This run uses the IHP SG13G2 PDK with a modified .lib file. The gates' delay, capacitance and power values were changed, so the results differ from those of the original IHP SG13G2. The other PDK files (.lef, .gds, wire RC) are unchanged.

===== src/rtl/uart_pkg.sv =====
// rtl/uart_pkg.sv - shared ASCII constants and FSM state encoding for the hex dumper
//
// Purpose : constants and types shared by hex_ascii and uart_hex_dump.
// Ports   : none (package).
package uart_pkg;

   localparam logic [7:0] ASCII_SP = 8'h20;
   localparam logic [7:0] ASCII_CR = 8'h0D;
   localparam logic [7:0] ASCII_LF = 8'h0A;
   localparam logic [7:0] ASCII_0  = 8'h30;
   localparam logic [7:0] ASCII_UA = 8'h41;
   localparam logic [7:0] ASCII_LA = 8'h61;

   typedef enum logic [3:0] {
      IDLE,
      RD_REQ,
      RD_CAP,
      HI,
      LO,
      SEP,
      CR,
      LF,
      GAP
   } state_t;

endpackage


===== src/rtl/uart_hex_dump_if.sv =====
// rtl/uart_hex_dump_if.sv - RX/TX FIFO handshake bundle for the hex dumper
//
// Purpose : groups the RX FIFO read side and TX FIFO write side.
// Ports   : master = dump block (drives rx_rden, tx_wdata, tx_wten);
//           slave  = FIFO side (drives read data and all FIFO status).
interface uart_hex_dump_if;

   logic       rx_rden;
   logic [7:0] rx_rdata;
   logic       rx_fifo_dvalid;
   logic       rx_fifo_full;
   logic       rx_fifo_overrun;
   logic       rx_fifo_underrun;
   logic [7:0] tx_wdata;
   logic       tx_wten;
   logic       tx_fifo_full;
   logic       tx_fifo_overrun;
   logic       tx_fifo_underrun;

   modport master (
      output rx_rden, tx_wdata, tx_wten,
      input  rx_rdata, rx_fifo_dvalid, rx_fifo_full, rx_fifo_overrun, rx_fifo_underrun,
      input  tx_fifo_full, tx_fifo_overrun, tx_fifo_underrun
   );

   modport slave (
      input  rx_rden, tx_wdata, tx_wten,
      output rx_rdata, rx_fifo_dvalid, rx_fifo_full, rx_fifo_overrun, rx_fifo_underrun,
      output tx_fifo_full, tx_fifo_overrun, tx_fifo_underrun
   );

endinterface


===== src/rtl/hex_ascii.sv =====
// rtl/hex_ascii.sv - combinational nibble to ASCII hex digit converter
//
// Purpose : maps 0-9 to '0'-'9' and 10-15 to 'A'-'F' or 'a'-'f'.
// Ports   : nibble[3:0] in, upper in (1 = uppercase), ascii[7:0] out.
module hex_ascii
   import uart_pkg::*;
(
   input  logic [3:0] nibble,
   input  logic       upper,
   output logic [7:0] ascii
);

   always_comb begin
      ascii = ASCII_0 + {4'h0, nibble};
      if (nibble > 4'd9) begin
         ascii = (upper ? ASCII_UA : ASCII_LA) + {4'h0, nibble} - 8'd10;
      end
   end

endmodule


===== src/rtl/uart_hex_dump.sv =====
// rtl/uart_hex_dump.sv - streams RX FIFO bytes to the TX FIFO as ASCII hex lines
//
// Purpose : reads one byte at a time, writes "HH " per byte, ends a line with
//           CR LF after BYTES_PER_LINE bytes or after IDLE_FLUSH idle cycles.
// Ports   : clk, rst_n (sync, active-low); bus (uart_hex_dump_if.master) with
//           RX read strobe/data/status and TX write strobe/data/status;
//           dump_err sticky FIFO overrun/underrun flag.
module uart_hex_dump
   import uart_pkg::*;
#(
   parameter int          BYTES_PER_LINE = 16,
   parameter logic [23:0] IDLE_FLUSH     = 24'd2_000_000,
   parameter bit          UPPER_HEX      = 1'b1
)(
   input  logic            clk,
   input  logic            rst_n,
   uart_hex_dump_if.master bus,
   output logic            dump_err
);

   localparam int               CNT_W    = $clog2(BYTES_PER_LINE);
   localparam logic [CNT_W-1:0] LAST_IDX = CNT_W'(BYTES_PER_LINE - 1);

   state_t           state, state_nx;
   state_t           ret_state, ret_nx;
   logic [CNT_W-1:0] byte_cnt, byte_cnt_nx;
   logic [23:0]      idle_cnt, idle_cnt_nx;
   logic [7:0]       byte_reg, byte_reg_nx;
   logic             rx_rden_nx;
   logic             tx_wten_nx;
   logic [7:0]       tx_wdata_nx;
   logic [7:0]       hi_ascii, lo_ascii;
   logic             rx_avail;

   hex_ascii u_hi (.nibble(byte_reg[7:4]), .upper(UPPER_HEX), .ascii(hi_ascii));
   hex_ascii u_lo (.nibble(byte_reg[3:0]), .upper(UPPER_HEX), .ascii(lo_ascii));

   // A full RX FIFO is by definition not empty.
   assign rx_avail = bus.rx_fifo_dvalid | bus.rx_fifo_full;

   always_ff @(posedge clk) begin
      if (!rst_n) state <= IDLE;
      else        state <= state_nx;
   end

   always_comb begin
      state_nx    = state;
      ret_nx      = ret_state;
      byte_cnt_nx = byte_cnt;
      idle_cnt_nx = idle_cnt;
      byte_reg_nx = byte_reg;
      rx_rden_nx  = 1'b0;
      tx_wten_nx  = 1'b0;
      tx_wdata_nx = bus.tx_wdata;
      case (state)
         IDLE: begin
            // A pending byte wins over an expiring flush timer.
            if (rx_avail) begin
               rx_rden_nx  = 1'b1;
               idle_cnt_nx = '0;
               state_nx    = RD_REQ;
            end else if (byte_cnt != '0) begin
               if (idle_cnt == IDLE_FLUSH) begin
                  byte_cnt_nx = '0;
                  idle_cnt_nx = '0;
                  state_nx    = CR;
               end else begin
                  idle_cnt_nx = idle_cnt + 24'd1;
               end
            end
         end
         RD_REQ: state_nx = RD_CAP;
         RD_CAP: begin
            byte_reg_nx = bus.rx_rdata;
            state_nx    = HI;
         end
         HI, LO, SEP, CR, LF: begin
            if (!bus.tx_fifo_full) begin
               tx_wten_nx = 1'b1;
               state_nx   = GAP;
               case (state)
                  HI: begin
                     tx_wdata_nx = hi_ascii;
                     ret_nx      = LO;
                  end
                  LO: begin
                     tx_wdata_nx = lo_ascii;
                     if (byte_cnt == LAST_IDX) begin
                        byte_cnt_nx = '0;
                        ret_nx      = CR;
                     end else begin
                        byte_cnt_nx = byte_cnt + CNT_W'(1);
                        ret_nx      = SEP;
                     end
                  end
                  SEP: begin
                     tx_wdata_nx = ASCII_SP;
                     ret_nx      = IDLE;
                  end
                  CR: begin
                     tx_wdata_nx = ASCII_CR;
                     ret_nx      = LF;
                  end
                  default: begin
                     tx_wdata_nx = ASCII_LF;
                     ret_nx      = IDLE;
                  end
               endcase
            end
         end
         GAP:     state_nx = ret_state;
         default: state_nx = IDLE;
      endcase
   end

   always_ff @(posedge clk) begin
      if (!rst_n) begin
         ret_state    <= IDLE;
         byte_cnt     <= '0;
         idle_cnt     <= '0;
         byte_reg     <= '0;
         bus.rx_rden  <= 1'b0;
         bus.tx_wten  <= 1'b0;
         bus.tx_wdata <= 8'h00;
         dump_err     <= 1'b0;
      end else begin
         ret_state    <= ret_nx;
         byte_cnt     <= byte_cnt_nx;
         idle_cnt     <= idle_cnt_nx;
         byte_reg     <= byte_reg_nx;
         bus.rx_rden  <= rx_rden_nx;
         bus.tx_wten  <= tx_wten_nx;
         bus.tx_wdata <= tx_wdata_nx;
         dump_err     <= dump_err | bus.rx_fifo_overrun | bus.rx_fifo_underrun
                                  | bus.tx_fifo_overrun | bus.tx_fifo_underrun;
      end
   end

endmodule

===== src/flat_wrapper.sv =====
// flat-port wrapper written by rule: the top's interface ports become plain ports
module uart_hex_dump_flat import uart_pkg::*;
#(
   parameter int          BYTES_PER_LINE = 16,
   parameter logic [23:0] IDLE_FLUSH     = 24'd2_000_000,
   parameter bit          UPPER_HEX      = 1'b1
)
  (clk, rst_n, dump_err, bus_rx_rden, bus_tx_wdata, bus_tx_wten, bus_rx_rdata, bus_rx_fifo_dvalid, bus_rx_fifo_full, bus_rx_fifo_overrun, bus_rx_fifo_underrun, bus_tx_fifo_full, bus_tx_fifo_overrun, bus_tx_fifo_underrun);
  uart_hex_dump_if bus_i ();
  input  logic clk;
  input  logic rst_n;
  output logic dump_err;
  output wire logic [$bits(bus_i.rx_rden)-1:0] bus_rx_rden;
  output wire logic [$bits(bus_i.tx_wdata)-1:0] bus_tx_wdata;
  output wire logic [$bits(bus_i.tx_wten)-1:0] bus_tx_wten;
  input wire logic [$bits(bus_i.rx_rdata)-1:0] bus_rx_rdata;
  input wire logic [$bits(bus_i.rx_fifo_dvalid)-1:0] bus_rx_fifo_dvalid;
  input wire logic [$bits(bus_i.rx_fifo_full)-1:0] bus_rx_fifo_full;
  input wire logic [$bits(bus_i.rx_fifo_overrun)-1:0] bus_rx_fifo_overrun;
  input wire logic [$bits(bus_i.rx_fifo_underrun)-1:0] bus_rx_fifo_underrun;
  input wire logic [$bits(bus_i.tx_fifo_full)-1:0] bus_tx_fifo_full;
  input wire logic [$bits(bus_i.tx_fifo_overrun)-1:0] bus_tx_fifo_overrun;
  input wire logic [$bits(bus_i.tx_fifo_underrun)-1:0] bus_tx_fifo_underrun;
  assign bus_rx_rden = bus_i.rx_rden;
  assign bus_tx_wdata = bus_i.tx_wdata;
  assign bus_tx_wten = bus_i.tx_wten;
  assign bus_i.rx_rdata = bus_rx_rdata;
  assign bus_i.rx_fifo_dvalid = bus_rx_fifo_dvalid;
  assign bus_i.rx_fifo_full = bus_rx_fifo_full;
  assign bus_i.rx_fifo_overrun = bus_rx_fifo_overrun;
  assign bus_i.rx_fifo_underrun = bus_rx_fifo_underrun;
  assign bus_i.tx_fifo_full = bus_tx_fifo_full;
  assign bus_i.tx_fifo_overrun = bus_tx_fifo_overrun;
  assign bus_i.tx_fifo_underrun = bus_tx_fifo_underrun;
  uart_hex_dump #(.BYTES_PER_LINE(BYTES_PER_LINE), .IDLE_FLUSH(IDLE_FLUSH), .UPPER_HEX(UPPER_HEX)) u_core (.clk(clk), .rst_n(rst_n), .bus(bus_i), .dump_err(dump_err));
endmodule

===== config.mk =====
export PLATFORM = ihp-sg13g2
export DESIGN_NAME = uart_hex_dump_flat
export DESIGN_NICKNAME = d
export VERILOG_FILES = /design/src/rtl/uart_pkg.sv /design/src/rtl/uart_hex_dump_if.sv /design/src/rtl/hex_ascii.sv /design/src/rtl/uart_hex_dump.sv /design/src/flat_wrapper.sv
export SDC_FILE = /design/constraint.sdc
export NUM_CORES = 1
export LEC_CHECK = 0
export BUFFER_PORTS_ARGS = -buffer_cell sg13g2_buf_2
export CORE_MARGIN = 22
export CORE_UTILIZATION = 60
export CTS_CLUSTER_DIAMETER = 100
export DETAILED_ROUTE_END_ITERATION = 6
export LIB_FILES = /design/modified/sg13g2_stdcell_typ_1p20V_25C.lib
export PLACE_DENSITY = 0.91
export SYNTH_ARGS = -nofsm -noshare
export SYNTH_HDL_FRONTEND = slang
export SYNTH_SLANG_ARGS = --single-unit

===== constraint.sdc =====
create_clock -name clk -period 1.3 [get_ports clk]
set_clock_uncertainty 0.15 [all_clocks]
set_input_delay 0.195 -clock clk [delete_from_list [all_inputs] [get_ports clk]]
set_output_delay 0.195 -clock clk [all_outputs]
set_load 0.01 [all_outputs]

===== ihp-sg13g2_excerpts/config.mk =====
# From ihp-sg13g2/config.mk (excerpt)
# The design's config.mk overrides what is set with ?=.
export DONT_USE_CELLS += \
sg13g2_lgcp_1 \
sg13g2_sighold \
sg13g2_slgcp_1 \
sg13g2_dfrbp_2
export CORE_MARGIN ?= 17.5
export PLACE_DENSITY ?= 0.65
export MIN_ROUTING_LAYER    ?= Metal2
export MAX_ROUTING_LAYER    ?= Metal5

===== ihp-sg13g2_excerpts/tech.lef =====
# From ihp-sg13g2/lef/sg13g2_tech.lef (excerpt)
LAYER Metal2
  TYPE ROUTING ;
  DIRECTION VERTICAL ;
  PITCH 0.48 ;
  WIDTH 0.20 ;
END Metal2
LAYER Metal3
  TYPE ROUTING ;
  DIRECTION HORIZONTAL ;
  PITCH 0.42 ;
  WIDTH 0.20 ;
END Metal3
LAYER Metal4
  TYPE ROUTING ;
  DIRECTION VERTICAL ;
  PITCH 0.48 ;
  WIDTH 0.20 ;
END Metal4
LAYER Metal5
  TYPE ROUTING ;
  DIRECTION HORIZONTAL ;
  PITCH 0.42 ;
  WIDTH 0.20 ;
END Metal5
# From ihp-sg13g2/lef/sg13g2_stdcell.lef (excerpt)
SITE CoreSite
  CLASS CORE ;
  SIZE 0.48 BY 3.78 ;
END CoreSite

===== ihp-sg13g2_excerpts/setRC.tcl =====
# From ihp-sg13g2/setRC.tcl (excerpt)
# Resistance in kohm and capacitance in pF, per um of wire. Final timing uses extracted values instead.
set_layer_rc -layer Metal2 -resistance 2.53519E-03 -capacitance 1.69121E-04
set_layer_rc -layer Metal3 -resistance 1.54329E-03 -capacitance 1.82832E-04
set_layer_rc -layer Metal4 -resistance 6.31424E-04 -capacitance 1.66454E-04
set_layer_rc -layer Metal5 -resistance 6.84051E-04 -capacitance 8.57431E-05
set_wire_rc -signal -resistance 2.07259E-03 -capacitance 1.73072E-04
set_wire_rc -clock -resistance 2.48603E-03 -capacitance 1.44812E-04

===== ihp-sg13g2_excerpts/modified/cells.lib =====
/* modified .lib: these are not the original PDK's values */
/* An excerpt, not the whole library; the values are the modified ones that the flow read. It holds,
   for a selection of cell families, the type with the most total area after synthesis. It also
   covers part of the worst setup path after layout. Some of that path's arcs have their delay
   table, with only the index points near the path's slews and loads. Of an arc's conditions, only
   those that set its delay on the path are kept. The other tables are samples, cut to their first
   index points. Everything else is left out. */
/* /design/modified/sg13g2_stdcell_typ_1p20V_25C.lib (modified) */
library (sg13g2_stdcell_typ_1p20V_25C) {
  delay_model : table_lookup;
  capacitive_load_unit (1,pf);
  leakage_power_unit : "1pW";
  time_unit : "1ns";
  voltage_unit : "1V";
  input_threshold_pct_fall : 50;
  input_threshold_pct_rise : 50;
  nom_voltage : 1.2;
  output_threshold_pct_fall : 50;
  output_threshold_pct_rise : 50;
  slew_lower_threshold_pct_fall : 20;
  slew_lower_threshold_pct_rise : 20;
  slew_upper_threshold_pct_fall : 80;
  slew_upper_threshold_pct_rise : 80;
  power_lut_template (POWER_7x7ds1) {
    variable_1 : input_transition_time;
    variable_2 : total_output_net_capacitance;
  }
  lu_table_template (TIMING_DELAY_7x7ds1) {
    variable_1 : input_net_transition;
    variable_2 : total_output_net_capacitance;
  }
  power_lut_template (passive_POWER_7x1ds1) {
    variable_1 : input_transition_time;
  }
  cell (sg13g2_a21oi_1) {
    area : 9.072;
    cell_leakage_power : 199.19;
    pin (Y) {
      direction : "output";
      function : "!((A1*A2)+B1)";
      internal_power () {
        related_pin : "B1";
        rise_power (POWER_7x7ds1) {
          index_1 ("0.0186, 0.0966, 0.174");
          index_2 ("0.001, 0.0234, 0.039");
          values ( \
            "0.00233707, 0.00280336, 0.00276035", \
            "0.00227512, 0.00254401, 0.00259406", \
            "0.0024356, 0.00246423, 0.00252624" \
          );
        }
      }
    }
    pin (A1) {
      direction : "input";
      capacitance : 0.00310434;
    }
    pin (A2) {
      direction : "input";
      capacitance : 0.00314097;
    }
    pin (B1) {
      direction : "input";
      capacitance : 0.00296464;
    }
  }
  cell (sg13g2_a221oi_1) {
    area : 14.5152;
    pin (Y) {
      direction : "output";
      function : "!((A1*A2)+(B1*B2)+C1)";
      timing () {
        related_pin : "B2";
        timing_sense : negative_unate;
        timing_type : combinational;
        when : "(A1 * !A2 * B1 * !C1)";
        cell_rise (TIMING_DELAY_7x7ds1) {
          index_1 ("0.0186, 0.0966, 0.174");
          index_2 ("0.001, 0.0234");
          values ( \
            "0.0525946, 0.150381", \
            "0.0667708, 0.165419", \
            "0.0771696, 0.178527" \
          );
        }
      }
    }
    pin (A1) {
      direction : "input";
      capacitance : 0.00305555;
    }
    pin (A2) {
      direction : "input";
      capacitance : 0.00309254;
    }
    pin (B1) {
      direction : "input";
      capacitance : 0.00301227;
    }
    pin (B2) {
      direction : "input";
      capacitance : 0.00311121;
    }
    pin (C1) {
      direction : "input";
      capacitance : 0.00294158;
    }
  }
  cell (sg13g2_and2_1) {
    area : 9.072;
    cell_leakage_power : 308.246;
    pin (X) {
      direction : "output";
      function : "(A*B)";
      timing () {
        related_pin : "A";
        timing_sense : positive_unate;
        timing_type : combinational;
        cell_rise (TIMING_DELAY_7x7ds1) {
          index_1 ("0.0186, 0.0966, 0.174");
          index_2 ("0.001, 0.0234, 0.039");
          values ( \
            "0.0364636, 0.0742951, 0.0983318", \
            "0.054168, 0.0925348, 0.11653", \
            "0.065786, 0.104607, 0.128726" \
          );
        }
      }
    }
    pin (A) {
      direction : "input";
      capacitance : 0.00221203;
    }
    pin (B) {
      direction : "input";
      capacitance : 0.00220642;
    }
  }
  cell (sg13g2_buf_1) {
    area : 7.2576;
    cell_leakage_power : 246.007;
    pin (X) {
      direction : "output";
      function : "A";
      timing () {
        related_pin : "A";
        timing_sense : positive_unate;
        timing_type : combinational;
        cell_rise (TIMING_DELAY_7x7ds1) {
          index_1 ("0.0966, 0.174, 0.3294");
          index_2 ("0.0234, 0.039, 0.0648");
          values ( \
            "0.13729, 0.177445, 0.243515", \
            "0.157117, 0.197196, 0.263377", \
            "0.186488, 0.226491, 0.292373" \
          );
        }
      }
    }
    pin (A) {
      direction : "input";
      capacitance : 0.00153911;
    }
  }
  cell (sg13g2_dfrbpq_1) {
    area : 48.9888;
    cell_leakage_power : 1000.61;
    pin (Q) {
      direction : "output";
      function : "IQ";
      timing () {
        related_pin : "CLK";
        timing_sense : non_unate;
        timing_type : rising_edge;
        cell_rise (TIMING_DELAY_7x7ds1) {
          index_1 ("0.0186, 0.0966");
          index_2 ("0.0234, 0.039");
          values ( \
            "0.110778, 0.132436", \
            "0.129851, 0.151567" \
          );
        }
      }
    }
    pin (CLK) {
      direction : "input";
      capacitance : 0.00202187;
      internal_power () {
        rise_power (passive_POWER_7x1ds1) {
          index_1 ("0.0186, 0.0966");
          values ( \
            "0.0202156, 0.0195087" \
          );
        }
      }
    }
    pin (D) {
      direction : "input";
      capacitance : 0.00103632;
    }
    pin (RESET_B) {
      direction : "input";
      capacitance : 0.00371326;
    }
    ff (IQ,IQN) {
      clear : "RESET_B'";
      clocked_on : "CLK";
      next_state : "D";
    }
  }
  cell (sg13g2_inv_1) {
    area : 5.4432;
    cell_leakage_power : 175.779;
    pin (Y) {
      direction : "output";
      function : "!(A)";
      timing () {
        related_pin : "A";
        timing_sense : negative_unate;
        timing_type : combinational;
        cell_rise (TIMING_DELAY_7x7ds1) {
          index_1 ("0.0186, 0.0966");
          index_2 ("0.001, 0.0234");
          values ( \
            "0.0180969, 0.0747093", \
            "0.0350534, 0.112094" \
          );
        }
      }
    }
    pin (A) {
      direction : "input";
      capacitance : 0.00289612;
    }
  }
  cell (sg13g2_mux2_1) {
    area : 18.144;
    cell_leakage_power : 556.726;
    pin (X) {
      direction : "output";
      function : "(!S*A0)+(S*A1)";
      timing () {
        related_pin : "A0";
        timing_sense : positive_unate;
        timing_type : combinational;
        cell_rise (TIMING_DELAY_7x7ds1) {
          index_1 ("0.0186, 0.0966");
          index_2 ("0.001, 0.0234, 0.039");
          values ( \
            "0.0552114, 0.104564, 0.135585", \
            "0.0800298, 0.129615, 0.160704" \
          );
        }
      }
    }
    pin (A0) {
      direction : "input";
      capacitance : 0.00261372;
    }
    pin (A1) {
      direction : "input";
      capacitance : 0.00271153;
    }
    pin (S) {
      direction : "input";
      capacitance : 0.00474729;
    }
  }
  cell (sg13g2_nand3_1) {
    area : 9.072;
    pin (Y) {
      direction : "output";
      function : "!(A*B*C)";
      timing () {
        related_pin : "A";
        timing_sense : negative_unate;
        timing_type : combinational;
        cell_fall (TIMING_DELAY_7x7ds1) {
          index_1 ("0.0186, 0.0966");
          index_2 ("0.0234, 0.039");
          values ( \
            "0.131577, 0.199513", \
            "0.158469, 0.226792" \
          );
        }
      }
    }
    pin (A) {
      direction : "input";
      capacitance : 0.00201584;
    }
    pin (B) {
      direction : "input";
      capacitance : 0.00210664;
    }
    pin (C) {
      direction : "input";
      capacitance : 0.00208542;
    }
  }
  cell (sg13g2_nand4_1) {
    area : 10.8864;
    cell_leakage_power : 218.857;
    pin (Y) {
      direction : "output";
      function : "!(A*B*C*D)";
    }
    pin (A) {
      direction : "input";
      capacitance : 0.00200972;
    }
    pin (B) {
      direction : "input";
      capacitance : 0.00210724;
    }
    pin (C) {
      direction : "input";
      capacitance : 0.00212035;
    }
    pin (D) {
      direction : "input";
      capacitance : 0.00209954;
    }
  }
  cell (sg13g2_nor2_1) {
    area : 7.2576;
    cell_leakage_power : 124.385;
    pin (Y) {
      direction : "output";
      function : "!(A+B)";
      internal_power () {
        related_pin : "B";
        rise_power (POWER_7x7ds1) {
          index_1 ("0.0186, 0.0966, 0.174");
          index_2 ("0.001, 0.0234, 0.039");
          values ( \
            "0.00291996, 0.00346611, 0.00346939", \
            "0.00281092, 0.003135, 0.00318143", \
            "0.00301235, 0.00310609, 0.00313098" \
          );
        }
      }
    }
    pin (A) {
      direction : "input";
      capacitance : 0.00243254;
    }
    pin (B) {
      direction : "input";
      capacitance : 0.00233525;
    }
  }
  cell (sg13g2_nor3_2) {
    area : 16.3296;
    pin (Y) {
      direction : "output";
      function : "!(A+B+C)";
      timing () {
        related_pin : "A";
        timing_sense : negative_unate;
        timing_type : combinational;
        cell_rise (TIMING_DELAY_7x7ds1) {
          index_1 ("0.0186, 0.0966, 0.174");
          index_2 ("0.001, 0.0468");
          values ( \
            "0.0418922, 0.164708", \
            "0.0569342, 0.181123", \
            "0.065865, 0.194165" \
          );
        }
      }
    }
    pin (A) {
      direction : "input";
      capacitance : 0.00460775;
    }
    pin (B) {
      direction : "input";
      capacitance : 0.00460144;
    }
    pin (C) {
      direction : "input";
      capacitance : 0.00445748;
    }
  }
  cell (sg13g2_o21ai_1) {
    area : 9.072;
    cell_leakage_power : 317.866;
    pin (Y) {
      direction : "output";
      function : "!((A1+A2)*B1)";
      timing () {
        related_pin : "A1";
        timing_sense : negative_unate;
        timing_type : combinational;
        cell_rise (TIMING_DELAY_7x7ds1) {
          index_1 ("0.0186, 0.0966");
          index_2 ("0.001, 0.0234, 0.039");
          values ( \
            "0.046789, 0.156539, 0.231689", \
            "0.0667438, 0.179222, 0.25457" \
          );
        }
      }
    }
    pin (A1) {
      direction : "input";
      capacitance : 0.00293325;
    }
    pin (A2) {
      direction : "input";
      capacitance : 0.00290632;
    }
    pin (B1) {
      direction : "input";
      capacitance : 0.00279238;
    }
  }
  cell (sg13g2_or3_1) {
    area : 12.7008;
    pin (X) {
      direction : "output";
      function : "(A+B+C)";
      timing () {
        related_pin : "C";
        timing_sense : positive_unate;
        timing_type : combinational;
        cell_fall (TIMING_DELAY_7x7ds1) {
          index_1 ("0.0186, 0.0966, 0.174");
          index_2 ("0.001, 0.0234, 0.039");
          values ( \
            "0.0968704, 0.16113, 0.19416", \
            "0.121522, 0.186341, 0.219112", \
            "0.141354, 0.207297, 0.240473" \
          );
        }
      }
    }
    pin (A) {
      direction : "input";
      capacitance : 0.00230886;
    }
    pin (B) {
      direction : "input";
      capacitance : 0.00224959;
    }
    pin (C) {
      direction : "input";
      capacitance : 0.00213874;
    }
  }
  cell (sg13g2_or4_1) {
    area : 14.5152;
    cell_leakage_power : 209.744;
    pin (X) {
      direction : "output";
      function : "(A+B+C+D)";
    }
    pin (A) {
      direction : "input";
      capacitance : 0.00230319;
    }
    pin (B) {
      direction : "input";
      capacitance : 0.00222246;
    }
    pin (C) {
      direction : "input";
      capacitance : 0.00219331;
    }
    pin (D) {
      direction : "input";
      capacitance : 0.00212024;
    }
  }
  cell (sg13g2_tiehi) {
    area : 7.2576;
    cell_leakage_power : 146.907;
    pin (L_HI) {
      direction : "output";
      function : "1";
    }
  }
  cell (sg13g2_xnor2_1) {
    area : 14.5152;
    cell_leakage_power : 490.813;
    pin (Y) {
      direction : "output";
      function : "!(A^B)";
      timing () {
        related_pin : "A";
        timing_sense : non_unate;
        timing_type : combinational;
        cell_rise (TIMING_DELAY_7x7ds1) {
          index_1 ("0.0186, 0.0966, 0.174");
          index_2 ("0.001, 0.0234");
          values ( \
            "0.0288299, 0.0987999", \
            "0.043427, 0.115849", \
            "0.052495, 0.130575" \
          );
        }
      }
    }
    pin (A) {
      direction : "input";
      capacitance : 0.00500339;
    }
    pin (B) {
      direction : "input";
      capacitance : 0.0045286;
    }
  }
}

(results with the modified .lib)
## Word level (Yosys, flattened, before mapping)

Index checks and enable logic that the tools add are counted.

| word-level totals | value |
|---|---|
| flip-flop bits (word level) | 55 |
| output and inout port bits | 11 |
| logic and storage cells | 75 |

| cells by class | value |
|---|---|
| $add $sub $neg | 8 |
| order comparisons | 2 |
| eq/ne operators | 17 |
| mux-type cells | 22 |
| bitwise operators | 6 |
| reductions and logical operators | 11 |

Operators by type and width:

| cell | number |
|---|---|
| two-way mux 24 bit | 3 |
| two-way mux 4 bit | 10 |
| case mux 8 bit (4 select lines) | 1 |
| adder 24 x 1 -> 24 bit (second input constant) | 1 |
| equality test 24 x 21 -> 1 bit (second input constant) | 1 |
| case mux 4 bit (5 select lines) | 1 |
| adder 7 x 4 -> 8 bit (first input constant) | 2 |
| equality test 4 x 3 -> 1 bit (second input constant) | 4 |
| two-way mux 8 bit | 2 |
| subtractor 8 x 4 -> 8 bit (second input constant) | 2 |
| adder 6 x 4 -> 7 bit (first input constant) | 2 |
| case mux 4 bit (3 select lines) | 1 |
| equality test 4 x 2 -> 1 bit (second input constant) | 2 |
| equality test 4 bit (second input constant) | 2 |
| > comparator 4 bit (second input constant) | 2 |
| case mux 4 bit (2 select lines) | 1 |
| AND reduction 2 bit | 4 |
| != test 2 x 1 -> 1 bit (second input constant) | 3 |
| != test 3 x 1 -> 1 bit (second input constant) | 2 |
| AND reduction 6 bit | 1 |
| bitwise OR 1 bit | 5 |
| OR reduction 5 bit | 1 |
| adder 4 x 1 -> 4 bit (second input constant) | 1 |
| equality test 4 x 1 -> 1 bit (second input constant) | 1 |
| 8 further kinds | 11 |

## Longest topological paths before layout

| logic depth | value |
|---|---|
| depth after elaboration | 5 |
| gate-level depth with buffers | 8 |
| gate-level depth less buffers | 5 |

## By module

Synthesis repeated with hierarchy kept, for this count alone.

| unflattened totals | value |
|---|---|
| cell total of the unflattened synthesis | 371 |
| area, all modules | 5,707.6 um^2 |

Modules (own cells, without submodules):

| module | instances | cells an instance | area an instance (um^2) | sequential area each (um^2) |
|---|---|---|---|---|
| uart_hex_dump | 1 | 341 | 5,442.7 | 2,645.4 |
| hex_ascii | 2 | 15 | 132.5 | 0.0 |

## Least setup slack after synthesis

Ideal clock, no wire load.

| path | value |
|---|---|
| path type | register to register |
| start point | reg u_core.state[3] |
| end point | reg u_core.idle_cnt[15] |
| arrival | 0.715 ns |
| data required time | 1.089 ns |
| slack | 0.373 ns |
| stages on the path, launching flop included | 9 |
| cells stage by stage | dfrbpq_1 > buf_8 > or4_1 > buf_4 > a21oi_2 > nand3_1 > buf_4 > or3_1 > a221oi_1 |

| between the ends | value |
|---|---|
| cells in the longest elaborated chain, start to end | 2 |

Ends and longest elaborated chain:

| item | RTL line | RTL |
|---|---|---|
| start, declared | uart_hex_dump.sv:24 | `state_t state, state_nx;` |
| start signal, assigned | uart_hex_dump.sv:43 | `else state <= state_nx;` |
| logical NOT 4 bit | uart_hex_dump.sv:55 | `case (state)` |
| AND reduction 2 bit (no source line) | -- |  |
| end signal, assigned | uart_hex_dump.sv:129 | `idle_cnt <= idle_cnt_nx;` |
| end, declared | uart_hex_dump.sv:27 | `logic [23:0] idle_cnt, idle_cnt_nx;` |

No other way between the ends.
A chain may end at the register's enable or synchronous reset.

## Worst setup path after layout

| path | value |
|---|---|
| start point | reg u_core.idle_cnt[0] |
| end point | reg u_core.idle_cnt[20] |

| between the ends | value |
|---|---|
| cells in the longest elaborated chain, start to end | 4 |
| elaborated cells between the ends (all ways) | 5 |

Ends and longest elaborated chain:

| item | RTL line | RTL |
|---|---|---|
| adder 24 x 1 -> 24 bit or equality test 24 x 21 -> 1 bit (tied branches) | uart_hex_dump.sv:68, uart_hex_dump.sv:63 |  |
| two-way mux 24 bit * | uart_hex_dump.sv:63 | `if (idle_cnt == IDLE_FLUSH) begin` |
| two-way mux 24 bit * | uart_hex_dump.sv:62 | `end else if (byte_cnt != '0) begin` |
| two-way mux 24 bit * | uart_hex_dump.sv:58 | `if (rx_avail) begin` |

Mark *: on every way between the ends. The rest lies on a longest branch, timed or not. The select of a mux whose other input is x is not followed.

## Use of the excerpt's cells after synthesis

Cells by type:

| cell type | number | total area (um^2) |
|---|---|---|
| dfrbpq_1 | 53 | 2,596.4 |
| a21oi_1 | 32 | 290.3 |
| nor2_1 | 36 | 261.3 |
| mux2_1 | 12 | 217.7 |
| o21ai_1 | 24 | 217.7 |
| nand4_1 | 16 | 174.2 |
| nand3_1 | 17 | 154.2 |
| and2_1 | 16 | 145.2 |
| buf_1 | 18 | 130.6 |
| xnor2_1 | 9 | 130.6 |
| inv_1 | 16 | 87.1 |
| a221oi_1 | 5 | 72.6 |
| or4_1 | 3 | 43.5 |
| or3_1 | 3 | 38.1 |
| nor3_2 | 1 | 16.3 |
| tiehi | 1 | 7.3 |
| types not in the excerpt (18) | 105 | 1,068.4 |
| total | 367 | 5,651.6 |

## Worst setup path after layout, arc by arc

Extracted parasitics: loads include the wires, and delays are computed at the effective capacitance, not at the whole load.

| start of the path | value |
|---|---|
| path type | register to register |
| launch clock arrival | 0.1957 ns |

Arcs:

| cell type | pins | edge in and out | wire delay to the input (ns) | slew at the input (ns) | fanout | output load (pF) | cell delay (ns) |
|---|---|---|---|---|---|---|---|
| dfrbpq_1 | CLK->Q | rise->rise | 0.0000 | 0.0405 | 7 | 0.0282 | 0.1226 |
| nand3_1 | A->Y | rise->fall | 0.0004 | 0.0601 | 7 | 0.0257 | 0.1556 |
| nor3_2 | A->Y | fall->rise | 0.0003 | 0.1660 | 8 | 0.0277 | 0.1392 |
| buf_1 | A->X | rise->rise | 0.0002 | 0.1243 | 7 | 0.0239 | 0.1455 |
| nand4_1 | B->Y | rise->fall | 0.0002 | 0.0957 | 3 | 0.0111 | 0.1314 |
| or3_1 | C->X | fall->fall | 0.0001 | 0.1152 | 1 | 0.0055 | 0.1393 |
| a221oi_1 | B2->Y | fall->rise | 0.0000 | 0.0356 | 1 | 0.0015 | 0.0580 |

| at the end point | value |
|---|---|
| arrival | 1.0886 ns |
| data required time | 1.2894 ns |
| slack | 0.2008 ns |

(results with the modified .lib)
==> metrics.csv <==
stage,metric,value,unit
global_route,grt_pass1_wl,16.33,mm
die,die-area,19900,um2
hold_path,hold_end,u_core.ret_state[0],
detailed_routing,drc,0,
synth,syn-cell-area,5652,um2
clock_network,htreeDepth,3,
layout,largest_reg_flops,24,
layout,fin_nets,473,
hold_path,min-delay-start,u_core.ret_state[0],
timing,min_period,1099,ps
detailed_routing,drtIter0Drc,217,
worst_setup_path,crit_arrival,1090,ps
clock_network,cts_resized,0,
worst_setup_path,critPathRequiredTime,1290,ps
synth,syn_inst,367,
synth,synth_sequential_area_ratio,0.4594,
timing,fin_crit_sh,0.8455,
hold_path,hp-class,reg -> reg,
detailed_routing,viasPerCell,6.197,
status,violations,negative hold slack,
clock_network,cts_tree,built,
pwr,p_leak,0.4671,uW
clock_network,clkTransAtPathRegs,40,ps
synth,synth-seq-cells,53,
global_route,grt_usage,0.07123,
timing,rsz0062_at_grt,no,
timing,clock.fmax,0.9097,GHz
layout,area_growth,13.52,%
synth,synth.distinct_cells,34,
detailed_routing,ant_nets,0,
place,place_congestion,0.5072,
global_route,antenna_found_initial,0,
worst_setup_path,critPathKind,reg -> reg,
global_route,grt_pass1_vias,2744,
detailed_routing,top_layer_used,Metal4,
place,placed_area,6176,um2
worst_setup_path,r2r-end,u_core.idle_cnt[20],
global_route,grt_max_degree,9,
die,std_cell_rows,25,
layout,final_area,6416,um2
synth,synth_warnings,1,
timing,finalHoldViolations,1,
die,taps,0,
timing,setup_violations,0,
timing,drv_fanout,0,
layout,num_antenna_cells,0,
timing,drv_slew,0,
synth,synthFlopType,dfrbpq_1,
status,status,"finished, violations left",
layout,seq_area,2596,um2
detailed_routing,drt-total-wl,10.03,mm
place,port_buffers,26,
clock_network,clock-sinks,53,
detailed_routing,wire_per_inst,21.95,um
detailed_routing,metal4_length,562,um
detailed_routing,drt_pass1_iterations,4,
worst_setup_path,r2r_cells,6,
worst_setup_path,critPathCaptureType,flop,
die,ioPinCount,28,
timing,fin_setup_tns,0,ps
run,cap_violations,0,
layout,most-common-layout-cells,"dfrbpq_1 (53), tiehi (53), nor2_1 (36), a21oi_1 (32), buf_2 (29)",
detailed_routing,wl_metal2,5.510,mm
layout,layout-drive-gt1-share,0.08972,
die,core-area,9163,um2
synth,yosys.area.top_type,dfrbpq_1,
clock_network,insertion_delay,200,ps
timing,fin_hold_ws,-0.09534,ps
layout,multiInputGateArea,2705,um2
timing,slew_headroom,0.8763,
pwr,peakVddDrop,8880,uV
pwr,powerDensity,867.4,nW/um2
synth,yosys-top-cells-area,"dfrbpq_1 (46%), a21oi_1 (5.1%), nor2_1 (4.6%)",
die,die-height,141.1,um
worst_setup_path,rr_startpoint,u_core.idle_cnt[0],
detailed_routing,routed-wl-metal3,3.956,mm
synth,synth_top_cell_area_share,0.4594,
worst_setup_path,rrSetupSlack,200,ps
hold_path,holdPathStages,2,
detailed_routing,route.vias.total,2832,
place,dpl.hpwl,7.836,mm
die,die_w,141.1,um
die,initial_core_util,0.6168,
clock_network,cts_buffers,9,
clock_network,cts_root_buf,buf_4,
worst_setup_path,crit_fanout,8,
layout,fill_cells,451,
global_route,overflow,0,
synth,syn_avg_cell_area,15.40,um2
worst_setup_path,startpoint_type,flop,
clock_network,clockBufferDepth,2,
timing,worstMarginPinSlew,310.1,ps
==> worst max-delay path: stages (launching register included) <==
cell      delay, ps
dfrbpq_1        120
nand3_1         160
nor3_2          140
buf_1           150
nand4_1         130
or3_1           140
a221oi_1         60
==> final cells by class <==
class,instances,area share
clock buffer,12,0.02460
timing repair buffer,53,0.07438
sequential,53,0.4047
multi-input combinational,269,0.4217
inverter,16,0.01357
tie,54,0.06109
==> cells in the mapped netlist, types with 3 or more instances <==
cell type  number
and4_1          4
nand2b_1        7
a21oi_1        32
a221oi_1        5
o21ai_1        24
buf_2           4
and2_1         16
inv_1          16
mux2_1         12
nor4_1         11
nand2_1        22
buf_4           4
xnor2_1         9
nand4_1        16
or4_1           3
nor3_1         19
nand3_1        17
nor2_1         36
or2_1           4
a22oi_1         7
nor2b_1         8
xor2_1          5
buf_1          18
or3_1           3
dfrbpq_1       53
and3_1          4
==> worst max-delay path by stage <==
stage	endpoint	from
2_1_floorplan	u_core.idle_cnt[15]	u_core.state[3]
3_3_place_gp	u_core.idle_cnt[20]	u_core.idle_cnt[0]
3_5_place_dp	u_core.idle_cnt[20]	u_core.idle_cnt[0]
4_1_cts	u_core.idle_cnt[20]	u_core.idle_cnt[0]
5_1_grt	u_core.idle_cnt[20]	u_core.idle_cnt[0]
6_report	u_core.idle_cnt[20]	u_core.idle_cnt[0]
==> logic make-up (layout without fill, tap and decap cells) <==
logic type	Yosys count	in the layout	synth area share
buffers and inverters	43	81	0.05939
and+or+nand+nor	173	173	0.2832
DFF	53	53	0.4594
muxes	12	12	0.03853
other	2	54	0.002568
xor gates and xnor gates	14	14	0.03596
AOI/OAI and AO/OA	70	70	0.1210
==> through the flow <==
step                  util  cells  worst slack, ps  power, uW
global route        0.7002    457            122.5       5686
CTS                 0.7002    457            210.3       5575
finish              0.7002    457            200.8       5565
global placement    0.6741    440            286.6       4774
detailed placement  0.6741    440            223.3       4791
floorplan                -    419            373.4       4670
==> power breakdown <==
group,switching [uW],internal [uW]
registers,41.5,4220
logic,253,258
clock network,282,513
==> repair_timing <==
action,CTS,global route
hold buffers,5,0
setup buffers,0,0
hold endpoints to repair,4,0
==> routing by layer <==
| layer | global-route usage | vias up |
|---|---|---|
| Metal5 | 0 | - |
| Metal1 | - | 1450 |
| Metal2 | 0.1947 | 1259 |
| Metal3 | 0.1007 | 123 |
| Metal4 | 0.001899 | 0 |
Power figures use the tool's default switching activity.
